[src/rtl/i2c_slave_regfile_if.sv]
// Bus-side signals of the I2C register-file target: pin levels, open-drain
// enables and the side-band strobes that scoreboards observe.
interface i2c_slave_regfile_if #(
   parameter int PW = 4,
   parameter int DW = 8
);
   logic          scl_i;
   logic          sda_i;
   logic          scl_oe;
   logic          sda_oe;
   logic          busy;
   logic          start_det;
   logic          stop_det;
   logic          wr_stb;
   logic          rd_stb;
   logic [PW-1:0] acc_addr;
   logic [DW-1:0] acc_data;

   modport slave (
      input  scl_i, sda_i,
      output scl_oe, sda_oe, busy, start_det, stop_det, wr_stb, rd_stb, acc_addr, acc_data
   );

   modport master (
      output scl_i, sda_i,
      input  scl_oe, sda_oe, busy, start_det, stop_det, wr_stb, rd_stb, acc_addr, acc_data
   );
endinterface

[src/rtl/i2c_slave_regfile.sv]
// Oversampling I2C target with an auto-incrementing register file.
// Optional SCL clock stretching after ACK slots is enabled by defining I2C_STRETCH_EN.
module i2c_slave_regfile #(
   parameter int                        I2C_ADDR_WIDTH = 7,
   parameter int                        I2C_DATA_WIDTH = 8,
   parameter logic [I2C_ADDR_WIDTH-1:0] SLAVE_ADDR     = 7'h22,
   parameter int                        MEM_DEPTH      = 16,
   parameter int                        SYNC_STAGES    = 2,
   parameter int                        STRETCH_CYCLES = 8
) (
   input  logic               clk_i,
   input  logic               rst_i,
   i2c_slave_regfile_if.slave bus
);
   localparam int PW  = $clog2(MEM_DEPTH);
   localparam int DW  = I2C_DATA_WIDTH;
   localparam int BCW = $clog2(DW + 1);

   generate
      if (I2C_ADDR_WIDTH != 7 || SYNC_STAGES < 2 || STRETCH_CYCLES < 1 ||
          MEM_DEPTH < 2 || MEM_DEPTH > 256 || (1 << PW) != MEM_DEPTH) begin : g_bad_params
         $error("i2c_slave_regfile: unsupported parameter set");
      end
   endgenerate

   typedef enum logic [3:0] {
      IDLE, ADDR, ADDR_ACK, PTR, WDATA, WACK, RDATA, RACK, IGNORE
   } state_t;

   logic [SYNC_STAGES-1:0] scl_sync_reg, scl_sync_next;
   logic [SYNC_STAGES-1:0] sda_sync_reg, sda_sync_next;
   logic                   scl_prev_reg, sda_prev_reg;
   logic                   scl_s, sda_s;

   generate
      for (genvar gi = 0; gi < SYNC_STAGES; gi++) begin : g_sync
         if (gi == 0) begin : g_first
            assign scl_sync_next[gi] = bus.scl_i;
            assign sda_sync_next[gi] = bus.sda_i;
         end else begin : g_rest
            assign scl_sync_next[gi] = scl_sync_reg[gi-1];
            assign sda_sync_next[gi] = sda_sync_reg[gi-1];
         end
      end
   endgenerate

   // Preset to 1 so a reset never looks like a START/STOP on the idle bus.
   always_ff @(posedge clk_i) begin
      if (rst_i) begin
         scl_sync_reg <= '1;
         sda_sync_reg <= '1;
         scl_prev_reg <= 1'b1;
         sda_prev_reg <= 1'b1;
      end else begin
         scl_sync_reg <= scl_sync_next;
         sda_sync_reg <= sda_sync_next;
         scl_prev_reg <= scl_s;
         sda_prev_reg <= sda_s;
      end
   end

   assign scl_s = scl_sync_reg[SYNC_STAGES-1];
   assign sda_s = sda_sync_reg[SYNC_STAGES-1];

   logic scl_rise, scl_fall, start_cond, stop_cond;
   assign scl_rise   = scl_s & ~scl_prev_reg;
   assign scl_fall   = ~scl_s & scl_prev_reg;
   assign start_cond = scl_s & scl_prev_reg & sda_prev_reg & ~sda_s;
   assign stop_cond  = scl_s & scl_prev_reg & ~sda_prev_reg & sda_s;

   state_t         state_reg;
   logic [BCW-1:0] bit_cnt_reg;
   logic [DW-1:0]  rx_reg, tx_reg, rx_next;
   logic           rw_reg, ack_phase_reg;
   logic [PW-1:0]  ptr_reg;
   logic [DW-1:0]  mem [MEM_DEPTH];
   logic           sda_oe_reg, busy_reg, start_det_reg, stop_det_reg;
   logic           wr_stb_reg, rd_stb_reg;
   logic [PW-1:0]  acc_addr_reg;
   logic [DW-1:0]  acc_data_reg;
   logic           load_rd;

   assign rx_next = {rx_reg[DW-2:0], sda_s};
   // The falling edge that closes an ACK slot ahead of a read byte fetches the next byte.
   assign load_rd = scl_fall &&
                    ((state_reg == ADDR_ACK && ack_phase_reg && rw_reg) || state_reg == RACK);

   always_ff @(posedge clk_i) begin
      if (rst_i) begin
         state_reg     <= IDLE;
         bit_cnt_reg   <= '0;
         rx_reg        <= '0;
         tx_reg        <= '0;
         rw_reg        <= 1'b0;
         ack_phase_reg <= 1'b0;
         ptr_reg       <= '0;
         sda_oe_reg    <= 1'b0;
         busy_reg      <= 1'b0;
         start_det_reg <= 1'b0;
         stop_det_reg  <= 1'b0;
         wr_stb_reg    <= 1'b0;
         rd_stb_reg    <= 1'b0;
         acc_addr_reg  <= '0;
         acc_data_reg  <= '0;
         for (int i = 0; i < MEM_DEPTH; i++) mem[i] <= '0;
      end else begin
         start_det_reg <= start_cond;
         stop_det_reg  <= stop_cond;
         wr_stb_reg    <= 1'b0;
         rd_stb_reg    <= 1'b0;
         if (start_cond) begin
            state_reg     <= ADDR;
            bit_cnt_reg   <= '0;
            ack_phase_reg <= 1'b0;
            sda_oe_reg    <= 1'b0;
         end else if (stop_cond) begin
            state_reg     <= IDLE;
            ack_phase_reg <= 1'b0;
            sda_oe_reg    <= 1'b0;
            busy_reg      <= 1'b0;
         end else if (load_rd) begin
            tx_reg        <= {mem[ptr_reg][DW-2:0], 1'b0};
            sda_oe_reg    <= ~mem[ptr_reg][DW-1];
            rd_stb_reg    <= 1'b1;
            acc_addr_reg  <= ptr_reg;
            acc_data_reg  <= mem[ptr_reg];
            ptr_reg       <= ptr_reg + PW'(1);
            bit_cnt_reg   <= '0;
            ack_phase_reg <= 1'b0;
            state_reg     <= RDATA;
         end else begin
            case (state_reg)
               ADDR, PTR, WDATA: begin
                  if (scl_rise) begin
                     rx_reg      <= rx_next;
                     bit_cnt_reg <= bit_cnt_reg + BCW'(1);
                     if (bit_cnt_reg == BCW'(DW - 1)) begin
                        bit_cnt_reg <= '0;
                        if (state_reg == ADDR) begin
                           if (rx_next[DW-1 -: I2C_ADDR_WIDTH] == SLAVE_ADDR) begin
                              busy_reg  <= 1'b1;
                              rw_reg    <= rx_next[0];
                              state_reg <= ADDR_ACK;
                           end else begin
                              busy_reg  <= 1'b0;
                              state_reg <= IGNORE;
                           end
                        end else if (state_reg == PTR) begin
                           ptr_reg   <= rx_next[PW-1:0];
                           state_reg <= WACK;
                        end else begin
                           mem[ptr_reg] <= rx_next;
                           wr_stb_reg   <= 1'b1;
                           acc_addr_reg <= ptr_reg;
                           acc_data_reg <= rx_next;
                           ptr_reg      <= ptr_reg + PW'(1);
                           state_reg    <= WACK;
                        end
                     end
                  end
               end
               ADDR_ACK, WACK: begin
                  // First fall opens the ACK slot, second fall closes it.
                  if (scl_fall) begin
                     if (!ack_phase_reg) begin
                        sda_oe_reg    <= 1'b1;
                        ack_phase_reg <= 1'b1;
                     end else begin
                        sda_oe_reg    <= 1'b0;
                        ack_phase_reg <= 1'b0;
                        state_reg     <= (state_reg == ADDR_ACK) ? PTR : WDATA;
                     end
                  end
               end
               RDATA: begin
                  if (scl_rise) bit_cnt_reg <= bit_cnt_reg + BCW'(1);
                  if (scl_fall) begin
                     if (bit_cnt_reg == BCW'(DW)) begin
                        sda_oe_reg <= 1'b0;
                        state_reg  <= RACK;
                     end else begin
                        sda_oe_reg <= ~tx_reg[DW-1];
                        tx_reg     <= {tx_reg[DW-2:0], 1'b0};
                     end
                  end
               end
               RACK: begin
                  if (scl_rise && sda_s) state_reg <= IGNORE;
               end
               default: begin
                  sda_oe_reg <= 1'b0;
               end
            endcase
         end
      end
   end

`ifdef I2C_STRETCH_EN
   localparam int SCW = $clog2(STRETCH_CYCLES + 1);
   logic           stretch_start;
   logic [SCW-1:0] stretch_cnt_reg;
   logic           scl_oe_reg;

   assign stretch_start = scl_fall &&
                          (((state_reg == ADDR_ACK || state_reg == WACK) && ack_phase_reg) ||
                           state_reg == RACK);

   always_ff @(posedge clk_i) begin
      if (rst_i) begin
         stretch_cnt_reg <= '0;
         scl_oe_reg      <= 1'b0;
      end else if (stretch_start) begin
         stretch_cnt_reg <= SCW'(STRETCH_CYCLES);
         scl_oe_reg      <= 1'b1;
      end else if (stretch_cnt_reg != '0) begin
         stretch_cnt_reg <= stretch_cnt_reg - SCW'(1);
         scl_oe_reg      <= (stretch_cnt_reg > SCW'(1));
      end
   end

   assign bus.scl_oe = scl_oe_reg;
`else
   assign bus.scl_oe = 1'b0;
`endif

   assign bus.sda_oe    = sda_oe_reg;
   assign bus.busy      = busy_reg;
   assign bus.start_det = start_det_reg;
   assign bus.stop_det  = stop_det_reg;
   assign bus.wr_stb    = wr_stb_reg;
   assign bus.rd_stb    = rd_stb_reg;
   assign bus.acc_addr  = acc_addr_reg;
   assign bus.acc_data  = acc_data_reg;
endmodule

[src/flat_wrapper.sv]
// flat-port wrapper written by rule: the top's interface ports become plain ports
module i2c_slave_regfile_flat 
#(
   parameter int                        I2C_ADDR_WIDTH = 7,
   parameter int                        I2C_DATA_WIDTH = 8,
   parameter logic [I2C_ADDR_WIDTH-1:0] SLAVE_ADDR     = 7'h22,
   parameter int                        MEM_DEPTH      = 16,
   parameter int                        SYNC_STAGES    = 2,
   parameter int                        STRETCH_CYCLES = 8
)
  (clk_i, rst_i, bus_scl_i, bus_sda_i, bus_scl_oe, bus_sda_oe, bus_busy, bus_start_det, bus_stop_det, bus_wr_stb, bus_rd_stb, bus_acc_addr, bus_acc_data);
  i2c_slave_regfile_if #(.PW(4), .DW(8)) bus_i ();
  input  logic clk_i;
  input  logic rst_i;
  input wire logic [$bits(bus_i.scl_i)-1:0] bus_scl_i;
  input wire logic [$bits(bus_i.sda_i)-1:0] bus_sda_i;
  output wire logic [$bits(bus_i.scl_oe)-1:0] bus_scl_oe;
  output wire logic [$bits(bus_i.sda_oe)-1:0] bus_sda_oe;
  output wire logic [$bits(bus_i.busy)-1:0] bus_busy;
  output wire logic [$bits(bus_i.start_det)-1:0] bus_start_det;
  output wire logic [$bits(bus_i.stop_det)-1:0] bus_stop_det;
  output wire logic [$bits(bus_i.wr_stb)-1:0] bus_wr_stb;
  output wire logic [$bits(bus_i.rd_stb)-1:0] bus_rd_stb;
  output wire logic [$bits(bus_i.acc_addr)-1:0] bus_acc_addr;
  output wire logic [$bits(bus_i.acc_data)-1:0] bus_acc_data;
  assign bus_i.scl_i = bus_scl_i;
  assign bus_i.sda_i = bus_sda_i;
  assign bus_scl_oe = bus_i.scl_oe;
  assign bus_sda_oe = bus_i.sda_oe;
  assign bus_busy = bus_i.busy;
  assign bus_start_det = bus_i.start_det;
  assign bus_stop_det = bus_i.stop_det;
  assign bus_wr_stb = bus_i.wr_stb;
  assign bus_rd_stb = bus_i.rd_stb;
  assign bus_acc_addr = bus_i.acc_addr;
  assign bus_acc_data = bus_i.acc_data;
  i2c_slave_regfile #(.I2C_ADDR_WIDTH(I2C_ADDR_WIDTH), .I2C_DATA_WIDTH(I2C_DATA_WIDTH), .SLAVE_ADDR(SLAVE_ADDR), .MEM_DEPTH(MEM_DEPTH), .SYNC_STAGES(SYNC_STAGES), .STRETCH_CYCLES(STRETCH_CYCLES)) u_core (.clk_i(clk_i), .rst_i(rst_i), .bus(bus_i));
endmodule
[config.mk]
export PLATFORM = ihp-sg13g2
export DESIGN_NAME = i2c_slave_regfile_flat
export DESIGN_NICKNAME = d
export VERILOG_FILES = /design/src/rtl/i2c_slave_regfile_if.sv /design/src/rtl/i2c_slave_regfile.sv /design/src/flat_wrapper.sv
export SDC_FILE = /design/constraint.sdc
export NUM_CORES = 1
export LEC_CHECK = 0
export BUFFER_PORTS_ARGS = -buffer_cell sg13g2_buf_2
export CORE_AREA = 25 25 211 214
export DETAILED_ROUTE_END_ITERATION = 8
export DIE_AREA = 0 0 236 239
export MAX_ROUTING_LAYER = Metal4
export PLACE_DENSITY = 0.69
export SLEW_MARGIN = 40
export SYNTH_ARGS = -nofsm -noshare
export SYNTH_HDL_FRONTEND = slang
export SYNTH_SLANG_ARGS = --single-unit
[constraint.sdc]
create_clock -name clk_i -period 1.9 [get_ports clk_i]
set_input_delay 0.475 -clock clk_i [delete_from_list [all_inputs] [get_ports clk_i]]
set_output_delay 0.475 -clock clk_i [all_outputs]
set_load 0.01 [all_outputs]
# After elaboration in Yosys (flattened, before gate mapping)
# Memory sizes are Yosys's and may differ from the RTL's. A register that Yosys moved wholly into a read port is not among the register bits.
# Cells that the tools add are included.
# totals
out_inout_bits	19
regBits	53
n_memories	1
ramBits	128
# mem_list
memory	words	word_bits	read_ports	rd_clocked_by_memory_dff	write_ports	line_no	rtl
u_core.mem	16	8	1	1	16	i2c_slave_regfile.sv:76	logic [DW-1:0] mem [MEM_DEPTH];
# op_classes
muxes	72
eq_ne	37
n_reduce_logical	37
addsub	2
bitwise_logic	16
# op_table
op	count
two-way mux 4 bit	28
two-way mux 8 bit	11
AND reduction 8 bit	4
!= test 5 x 1 -> 1 bit (second input constant)	6
two-way mux 1 bit	28
!= test 2 x 1 -> 1 bit (second input constant)	11
!= test 3 x 1 -> 1 bit (second input constant)	7
equality test 4 x 3 -> 1 bit (second input constant)	5
nonzero test 2 bit	9
one-hot mux 4 bit (4 select lines)	1
AND reduction 6 bit	2
AND reduction 5 bit	2
NOT 1 bit	9
adder 4 x 1 -> 4 bit (second input constant)	2
equality test 4 x 2 -> 1 bit (second input constant)	2
one-hot mux 4 bit (2 select lines)	1
OR reduction 4 bit	2
OR reduction 8 bit	1
bitwise AND 1 bit	7
equality test 7 x 6 -> 1 bit (second input constant)	1
AND reduction 7 bit	1
nonzero test 7 bit	1
two-way mux 3 bit	2
OR reduction 3 bit	2
15 further kinds	19

# Depth between registers and ports, before layout
# Gate-level depths: netlist of run 1.
# logic_depth
word_depth	13
ltp_mapped	11
ltp_nobuf	6

# Worst setup path after synthesis of run 1
# Ideal clock, no wire load.
# synth_timing
path_kind	input to register
from	in rst_i
to	mem u_core.mem[7][6]
arrival_time_ps	1281
path_stages	8
n_path_buf	3
t_required_ps	1773
setup_slack_ps	491
path_cell_list	a21oi_1 > nand4_1 > buf_4 > buf_8 > nor3_2 > buf_8 > nand2_1 > o21ai_1
# synth_rtl
element	line_no	rtl
start: declaration	flat_wrapper.sv:14	input logic rst_i;
end: declaration	i2c_slave_regfile.sv:76	

==> reports/qor.txt, run 1 <==
Fin. Hold Viols = 0
Net Switching = 1.36 mW
Synth cell types = 35
Critical path peak fanout = 8
Worst R2R Path Depth = 8
DRC viols = 0
Largest register FFs = 128
Min-delay src = bus_scl_i
CTS tree = built
Cts repair resizes = 0
Num rows = 49
Max-fanout violation count = 1
RSZ-0062 raised after global routing = false
Area grow syn2layout = 17.6%
Worst R2R Setup Slack = 220 ps
Critical Path AT = 1930 ps
Least-Margin Pin Slew = 448 ps
# Taps = 0
Synth top area cells = dfrbpq_1 52%, nand2_1 10%, mux4_1 8.8%, o21ai_1 6.6%, mux2_1 3.6%
Clk root buf = buf_8
Initial antenna violation count = 0
Req. time, crit path = 2150 ps
Leak = 981 nW
Failing checks = fanout limit
Initial core utilization = 0.504
Final ANT Viol Nets = 0
CP Capture Type = register
Chip Width = 236 µm
Hold buffers post-CTS = 0
Clock share of power = 0.410
Slew Limit Headroom = 0.821
Register area share after synthesis = 0.521
Clock Path Buffers = 3
Vias per Instance = 5.81
Endpoint, Worst Hold = u_core.scl_sync_reg[0]
CTS Buf Count = 49
Number of synthesized register bits = 184
Synth area leader = dfrbpq_1
Clock latency on the worst-skew pair = 380 ps
Max Clock Skew = 16.4 ps
Largest net degree at the start of global routing = 17
Post-layout net count = 1,233
DRT Pass-1 Iters = 4
Worst path bufs/invs = 3
Synth top area share = 0.521
Internal = 7.78 mW
Startpoint Class = register
Crit path from = u_core.state_reg[0]
DR iter-0 viols = 327
Maximum Capacitance Violations = 0
CORE AREA = 0.0343 mm²
Share of layout cells above drive strength 1 = 0.0883
GP Congestion = 0.593
CTS H-tree depth = 5
Die Ht = 239 µm
CP delay by family, top = simple AND/OR/NAND/NOR gates
Clk pin slew, worst setup/hold paths = 30 ps
Sequential Power Share = 0.574
Ports = 23
Status = complete, but fails checks
Worst min path class = input pin to register
Final min period = 1680 ps
Critical path's largest stage delay = 340 ps
Worst VDD drop = 0.00763 V
Area of the die = 0.0564 mm²
Yosys warning total = 1
Total wire length = 31.7 mm
Routed length per instance = 25.7 µm
Worst path cell trace = buf_2 -> nor2b_1 -> a21oi_1 -> nand4_1 -> buf_2 -> buf_1 -> or3_1 -> mux2_1
Fillers = 1,776
Port Buffers = 21
Tot GR Track Use = 0.104
Vias = 7,178
Cells after Synth = 955
Final setup fails = 0
Kind of critical path = register to register
Final setup margin = 220 ps
Synth Cell Area = 0.0173 mm²
Vias in the first global route = 7,426
Max-slew violations = 0
Number of post-CTS setup repair buffers = 0
RR Endpoint = u_core.mem[14][7]
Reg-to-Reg Start = u_core.state_reg[0]
Slowest-stage cell, CP = or3_1
Max Freq = 595 MHz
Hold path cells = 2
Post-route setup TNS = 0 ps
Final period util = 0.884
Hold Slack = 265 ps
CTS sink cnt = 184
Power per cell area = 449 mW/mm²
Comb power frac = 0.016
Antenna Cells = 0
Cell mode on critical path = buf_2
Syn avg cell area = 18.1 µm²
Detailed placement HPWL = 23.8 mm
Pre-CTS worst setup slack = 157 ps
Grt ovf = 0
Global-route wire length before repair = 49.7 mm
Switching part of the total = 0.148
## worst register-to-register path, stage by stage (launching register included)
cell and delay (ps):
dfrbpq_1 230, buf_2 150, nor2b_1 140, a21oi_1 90, nand4_1 70, buf_2 150
buf_1 150, or3_1 340, mux2_1 240
## cell usage after synthesis
cell / count
buf_2: 16
xnor2_1: 3
or2_1: 10
buf_4: 5
and4_1: 1
or3_1: 2
buf_1: 58
a22oi_1: 4
nand2b_2: 1
nand2_1: 250
nor3_2: 9
mux2_1: 34
nand2b_1: 17
buf_8: 13
nor2_2: 2
nor4_1: 5
tielo: 1
nor2b_1: 33
and2_1: 6
a221oi_1: 7
tiehi: 1
a21oi_2: 1
a21o_1: 6
nor3_1: 14
nor4_2: 5
o21ai_1: 126
mux4_1: 40
inv_1: 10
a21oi_1: 30
nand3b_1: 4
nand3_1: 11
and3_1: 2
nand4_1: 5
nor2_1: 39
dfrbpq_1: 184
## through the flow
step	cells	util	instance area [µm²]	power (mW)
6_report	1235	0.593	20300	9.14
5_1_grt	1235	0.593	20300	9.37
4_1_cts	1235	0.593	20300	9.17
3_5_place_dp	1178	0.548	18800	5.43
3_3_place_gp	1178	0.548	18800	5.43
2_1_floorplan	1138	-	18600	5.40
## worst max-delay path by stage
stage                             end  slack [ps]  depth (start not counted)
CTS                  u_core.mem[1][3]         240                          9
floorplan            u_core.mem[7][6]         490                          8
global placement     u_core.mem[1][3]         160                          8
finish              u_core.mem[14][7]         220                          8
global route         u_core.mem[4][7]          20                          9
detailed placement   u_core.mem[1][5]         160                          8
## final cells by class
| class | count | area, µm² | share of cell area |
|---|---|---|---|
| inverters | 10 | 54.4 | 0.00268 |
| multi-input cells | 667 | 7280 | 0.358 |
| flip-flops and latches | 184 | 9010 | 0.443 |
| clock buffers | 49 | 1500 | 0.0739 |
| clock inverters | 8 | 43.5 | 0.00214 |
| tie cells | 185 | 1340 | 0.0660 |
| repair buffers | 132 | 1110 | 0.0547 |
## cells by family (layout without fill, tap and decap cells)
| kind of cell | after synthesis | count (layout) | synth area share |
|---|---|---|---|
| mux | 74 | 74 | 0.124 |
| flops | 184 | 184 | 0.521 |
| compound gates | 174 | 174 | 0.0954 |
| simple gates | 416 | 416 | 0.199 |
| buf+inv | 102 | 199 | 0.0578 |
| xor+xnor | 3 | 3 | 0.00252 |
| other cells | 2 | 185 | 0.000839 |
## layer usage
metal | GRT usage | vias to the layer above | part of all wire | wire (µm)
Metal1 | - | 3823 | - | -
Metal2 | 0.188 | 3213 | 0.54 | 17200
Metal3 | 0.118 | 142 | 0.43 | 13600
Metal4 | 0.00183 | 0 | 0.030 | 945
Metal5 | - | - | 0 | 0
## placed cells by master, fill, tap and decap left out
master / n
nor2_1: 39
a22oi_1: 4
buf_2: 36
nand3b_1: 4
nand2b_1: 17
buf_16: 16
dfrbpq_1: 184
nor2_2: 2
buf_1: 90
nand4_1: 5
tielo: 1
inv_1: 18
nor4_1: 5
or3_1: 2
nand2b_2: 1
nand2_1: 250
and2_1: 6
nor2b_1: 33
nor3_2: 9
and4_1: 1
tiehi: 184
nor3_1: 14
a21o_1: 6
mux2_1: 34
nor4_2: 5
a221oi_1: 7
a21oi_2: 1
buf_4: 1
buf_8: 38
and3_1: 2
mux4_1: 40
nand3_1: 11
xnor2_1: 3
or2_1: 10
a21oi_1: 30
o21ai_1: 126
## power by group through the flow
stage | Clock (mW) | Combinational (mW) | Sequential (mW)
floorplan | 0 | 0.109 | 5.29
global placement | 0 | 0.140 | 5.29
detailed placement | 0 | 0.140 | 5.29
CTS | 3.78 | 0.141 | 5.25
global route | 3.96 | 0.168 | 5.24
finish | 3.75 | 0.148 | 5.25
Note: power is estimated with default switching activity, not from simulation.
==> run 2, diff against run 1 <==
--- a/config.mk
+++ b/config.mk
@@ -6,11 +6,11 @@
 export NUM_CORES = 1
 export LEC_CHECK = 0
 export BUFFER_PORTS_ARGS = -buffer_cell sg13g2_buf_2
-export CORE_AREA = 25 25 211 214
+export CORE_AREA = 18 18 204 207
 export DETAILED_ROUTE_END_ITERATION = 8
-export DIE_AREA = 0 0 236 239
+export DIE_AREA = 0 0 222 225
 export MAX_ROUTING_LAYER = Metal4
-export PLACE_DENSITY = 0.69
+export PLACE_DENSITY = 0.79
 export SLEW_MARGIN = 40
 export SYNTH_ARGS = -nofsm -noshare
 export SYNTH_HDL_FRONTEND = slang
==> run 2 against run 1 <==
The run still ends with fanout limit unresolved. Flip-flop and latch count unchanged. Register-to-register slack got worse by 70 ps. Fmax decreased by 4.2%. Hold slack improved by 4.6 ps. Count of clock-buffer cells in the layout unchanged. Highest routed layer unchanged.
==> reports/qor.txt, run 2 (synthesized netlist as in run 1, its figures left out) <==
Sequential Power Share = 0.573
Share of layout cells above drive strength 1 = 0.0880
CP Capture Type = register
Clock Path Buffers = 3
Startpoint Class = register
Kind of critical path = register to register
Vias per Instance = 6.05
Most frequent cells in the layout = 250 x nand2_1, 184 x dfrbpq_1, 184 x tiehi, 126 x o21ai_1, 93 x buf_1
Tot GR Track Use = 0.122
Ports = 23
Chip Width = 222 µm
Max Freq = 570 MHz
Area of the die = 0.0500 mm²
Worst VDD drop = 0.00860 V
Largest register FFs = 128
Least-Margin Pin Slew = 446 ps
Largest net degree at the start of global routing = 17
Final min period = 1750 ps
Fin util = 0.594
Vias = 7,493
Initial core utilization = 0.503
Port Buffers = 21
Final Cell Area = 0.0204 mm²
# Taps = 0
Final setup fails = 0
Routed length per instance = 26.7 µm
DRT Pass-1 Iters = 4
Net Switching = 1.37 mW
CORE AREA = 0.0344 mm²
Clock latency on the worst-skew pair = 370 ps
Clk root buf = buf_8
Internal = 7.79 mW
Maximum Capacitance Violations = 0
Final ANT Viol Nets = 0
Grt ovf = 0
Fin. Hold Viols = 0
Number of post-CTS setup repair buffers = 0
Final period util = 0.923
Hold buffers post-CTS = 0
Pre-CTS worst setup slack = 57.5 ps
Max layer used = Metal4
CTS sink cnt = 184
Failing checks = fanout limit
Total wire length = 33.0 mm
Power per cell area = 448 mW/mm²
Metal3 wire len = 14.3 mm
Worst min path class = input pin to register
Post-Place Cell Area = 0.0189 mm²
Post-route setup TNS = 0 ps
Critical path peak fanout = 7
Clk pin slew, worst setup/hold paths = 30 ps
CTS Buf Count = 49
Final setup margin = 145 ps
Max Clock Skew = 7.01 ps
Metal4 Wirelength = 2.00 mm
Max-fanout violation count = 1
Comb power frac = 0.017
Area grow syn2layout = 18.1%
Max-slew violations = 0
Slew Limit Headroom = 0.822
Antenna Cells = 0
Num rows = 49
Global-route wire length before repair = 51.5 mm
Clock share of power = 0.410
Leak = 994 nW
Status = complete, but fails checks
Vias in the first global route = 7,535
GP Congestion = 0.583
Cts repair resizes = 0
Detailed placement HPWL = 24.5 mm
CTS tree = built
DR iter-0 viols = 421
Switching part of the total = 0.149
Critical Path AT = 1990 ps
Initial antenna violation count = 0
Die Ht = 225 µm
DRC viols = 0
Most common cell after layout, fill and taps aside = nand2_1
RSZ-0062 raised after global routing = false
DRT Metal2 WL = 16.7 mm
Post-layout net count = 1,236
CTS H-tree depth = 5
Req. time, crit path = 2140 ps
## run 2: power groups by stage
stage	clock, mW	sequential, mW	combinational [mW]
floorplan	0	5.29	0.109
global placement	0	5.29	0.142
detailed placement	0	5.29	0.143
CTS	3.77	5.25	0.144
global route	3.95	5.24	0.171
finish	3.75	5.25	0.153
## run 2: critical path, cell delays in order (launching register included)
cell and delay [ps]:
dfrbpq_1 240, nand2_1 110, nor3_1 170, nand4_1 140, buf_4 140, buf_1 120, nor4_2 300, buf_1 250
nand2_1 90, o21ai_1 50
## run 2: worst paths after layout
kind,startpoint,endpoint,slack [ps],cells past startpoint
min reg2reg,u_core.scl_sync_reg[0],u_core.scl_sync_reg[1],290,1
max,u_core.bit_cnt_reg[1],u_core.mem[2][0],150,9
max reg2reg,u_core.bit_cnt_reg[1],u_core.mem[2][0],150,9
min,bus_scl_i,u_core.scl_sync_reg[0],270,2
## run 2: layout make-up
class | count | area (µm²)
clock buffer | 49 | 1500
clock inverter | 8 | 43.5
fill | 1715 | 14000
inverter | 10 | 54.4
multi-input combinational | 667 | 7280
sequential | 184 | 9010
tie | 185 | 1340
timing repair buffer | 135 | 1200
## run 2: through the flow
stage	hold slack, ps	instances	power, mW
4_1_cts	238	1238	9.16
2_1_floorplan	266	1138	5.40
6_report	270	1238	9.15
3_3_place_gp	274	1181	5.43
5_1_grt	235	1238	9.36
3_5_place_dp	282	1181	5.43
## run 2: per-layer routing
metal   track usage  vias to the layer above
Metal5            -                        -
Metal4      0.00688                        0
Metal3        0.140                      272
Metal2        0.214                     3407
Metal1            -                     3814
==> run 3, diff against run 2 <==
--- a/config.mk
+++ b/config.mk
@@ -6,11 +6,11 @@
 export NUM_CORES = 1
 export LEC_CHECK = 0
 export BUFFER_PORTS_ARGS = -buffer_cell sg13g2_buf_2
-export CORE_AREA = 18 18 204 207
+export CORE_AREA = 18 18 252 255
 export DETAILED_ROUTE_END_ITERATION = 8
-export DIE_AREA = 0 0 222 225
+export DIE_AREA = 0 0 270 273
 export MAX_ROUTING_LAYER = Metal4
-export PLACE_DENSITY = 0.79
+export PLACE_DENSITY = 0.57
 export SLEW_MARGIN = 40
 export SYNTH_ARGS = -nofsm -noshare
 export SYNTH_HDL_FRONTEND = slang
==> run 3 against run 2 <==
Largest cell class unchanged. Die area is 48% higher. Largest power group unchanged. Flip-flop and latch count stayed put. Critical path depth stayed put. The flow still finishes with violations (fanout limit). Via count is 5.7% lower. Count of clock-buffer cells in the layout stayed put. Core utilization is 22 points lower. Power is 0.16% higher. Non-clock buffer count is 6 higher. Cell count is 0.48% higher. Highest routed layer unchanged.
==> reports/qor.txt, run 3 (synthesized netlist as in run 1, its figures left out) <==
CP Capture Type = register
CTS tree = built
Critical Path AT = 1920 ps
Area of the die = 0.0737 mm²
Worst min path class = input pin to register
Slew Limit Headroom = 0.808
Share of layout cells above drive strength 1 = 0.0828
GP Congestion = 0.539
Vias = 7,068
Cts repair resizes = 0
Worst R2R Path Depth = 9
Final Cell Area = 0.0204 mm²
Final min period = 1650 ps
Fin. Hold Viols = 0
Hold path cells = 2
Detailed placement HPWL = 24.0 mm
Clk pin slew, worst setup/hold paths = 30 ps
DRC viols = 0
Initial antenna violation count = 0
Leak = 2240 nW
Hold buffers post-CTS = 0
Die Ht = 273 µm
Antenna Cells = 0
Least-Margin Pin Slew = 481 ps
Most common cell after layout, fill and taps aside = nand2_1
Ports = 23
Initial core utilization = 0.316
Req. time, crit path = 2160 ps
CTS sink cnt = 184
Total wire length = 31.9 mm
Num rows = 62
Max Freq = 604 MHz
Clock latency on the worst-skew pair = 380 ps
DRT Pass-1 Iters = 4
# Taps = 0
Largest net degree at the start of global routing = 17
Global-route wire length before repair = 49.5 mm
Status = complete, but fails checks
CTS Buf Count = 49
Clk root buf = buf_8
CORE AREA = 0.0548 mm²
DR iter-0 viols = 283
Critical path peak fanout = 8
Chip Width = 270 µm
Maximum Capacitance Violations = 0
Grt ovf = 0
Vias per Instance = 5.68
Final setup fails = 0
Power per cell area = 449 mW/mm²
Startpoint Class = register
Clock Path Buffers = 3
Failing checks = fanout limit
Port Buffers = 21
Largest register FFs = 128
Max Clock Skew = 6.33 ps
RSZ-0062 raised after global routing = false
Routed length per instance = 25.6 µm
Post-Place Cell Area = 0.0189 mm²
Most frequent cells in the layout = 250 x nand2_1, 184 x dfrbpq_1, 184 x tiehi, 126 x o21ai_1, 105 x buf_1
Number of post-CTS setup repair buffers = 0
Post-route setup TNS = 0 ps
Final period util = 0.871
Final ANT Viol Nets = 0
Post-layout net count = 1,242
Max-fanout violation count = 1
Vias in the first global route = 7,259
Worst VDD drop = 0.0115 V
Kind of critical path = register to register
Tot GR Track Use = 0.0800
Area grow syn2layout = 18.0%
Max-slew violations = 0
Fillers = 3,408
CTS H-tree depth = 5
run 3: changes by cell type in the layout (fill, tap and decap cells not counted):
cell,previous run,this run
buf_1,93,105
buf_2,30,27
buf_8,42,39
run 3: path summary, 6_finish.rpt:
kind	start	slack (ps)	to
worst max-delay path	u_core.state_reg[2]	250	u_core.state_reg[0]
worst min-delay path	bus_scl_i	270	u_core.scl_sync_reg[0]
worst max register to register	u_core.state_reg[2]	250	u_core.state_reg[0]
worst min register to register	u_core.scl_sync_reg[0]	290	u_core.scl_sync_reg[1]
run 3: critical path, stage by stage, from the launching register on:
cell and delay [ps]:
dfrbpq_1 280, buf_1 170, and2_1 160, a21o_1 120
nand3_1 170, buf_1 200, buf_1 190, o21ai_1 80
nor2_1 60, a21o_1 110
run 3: routing by layer:
| metal | wire length [µm] | up-vias | track usage |
|---|---|---|---|
| Metal4 | 429 | 0 | 0.000826 |
| Metal1 | - | 3835 | - |
| Metal5 | 0 | - | - |
| Metal3 | 14200 | 104 | 0.0937 |
| Metal2 | 17300 | 3129 | 0.142 |
run 3: power breakdown:
| group | total [mW] | internal [mW] | switching (mW) |
|---|---|---|---|
| Clock | 3.78 | 2.51 | 1.26 |
| Sequential | 5.25 | 5.24 | 0.00561 |
| Combinational | 0.145 | 0.0318 | 0.113 |
run 3: layout make-up:
cell class                 count  area (µm²)  area share
sequential                   184        9010       0.441
multi-input combinational    667        7280       0.356
clock buffer                  49        1500      0.0736
tie                          185        1340      0.0657
timing repair buffer         141        1190      0.0584
inverter                      10        54.4     0.00266
clock inverter                 8        43.5     0.00213
run 3: through the flow:
stage	util	hold slack [ps]	total power, mW	setup WS, ps	std cells
floorplan	-	266	5.40	491	1138
global placement	0.345	279	5.43	142	1187
detailed placement	0.345	284	5.43	123	1187
CTS	0.373	240	9.21	251	1244
global route	0.373	234	9.41	98.3	1244
finish	0.373	269	9.17	246	1244
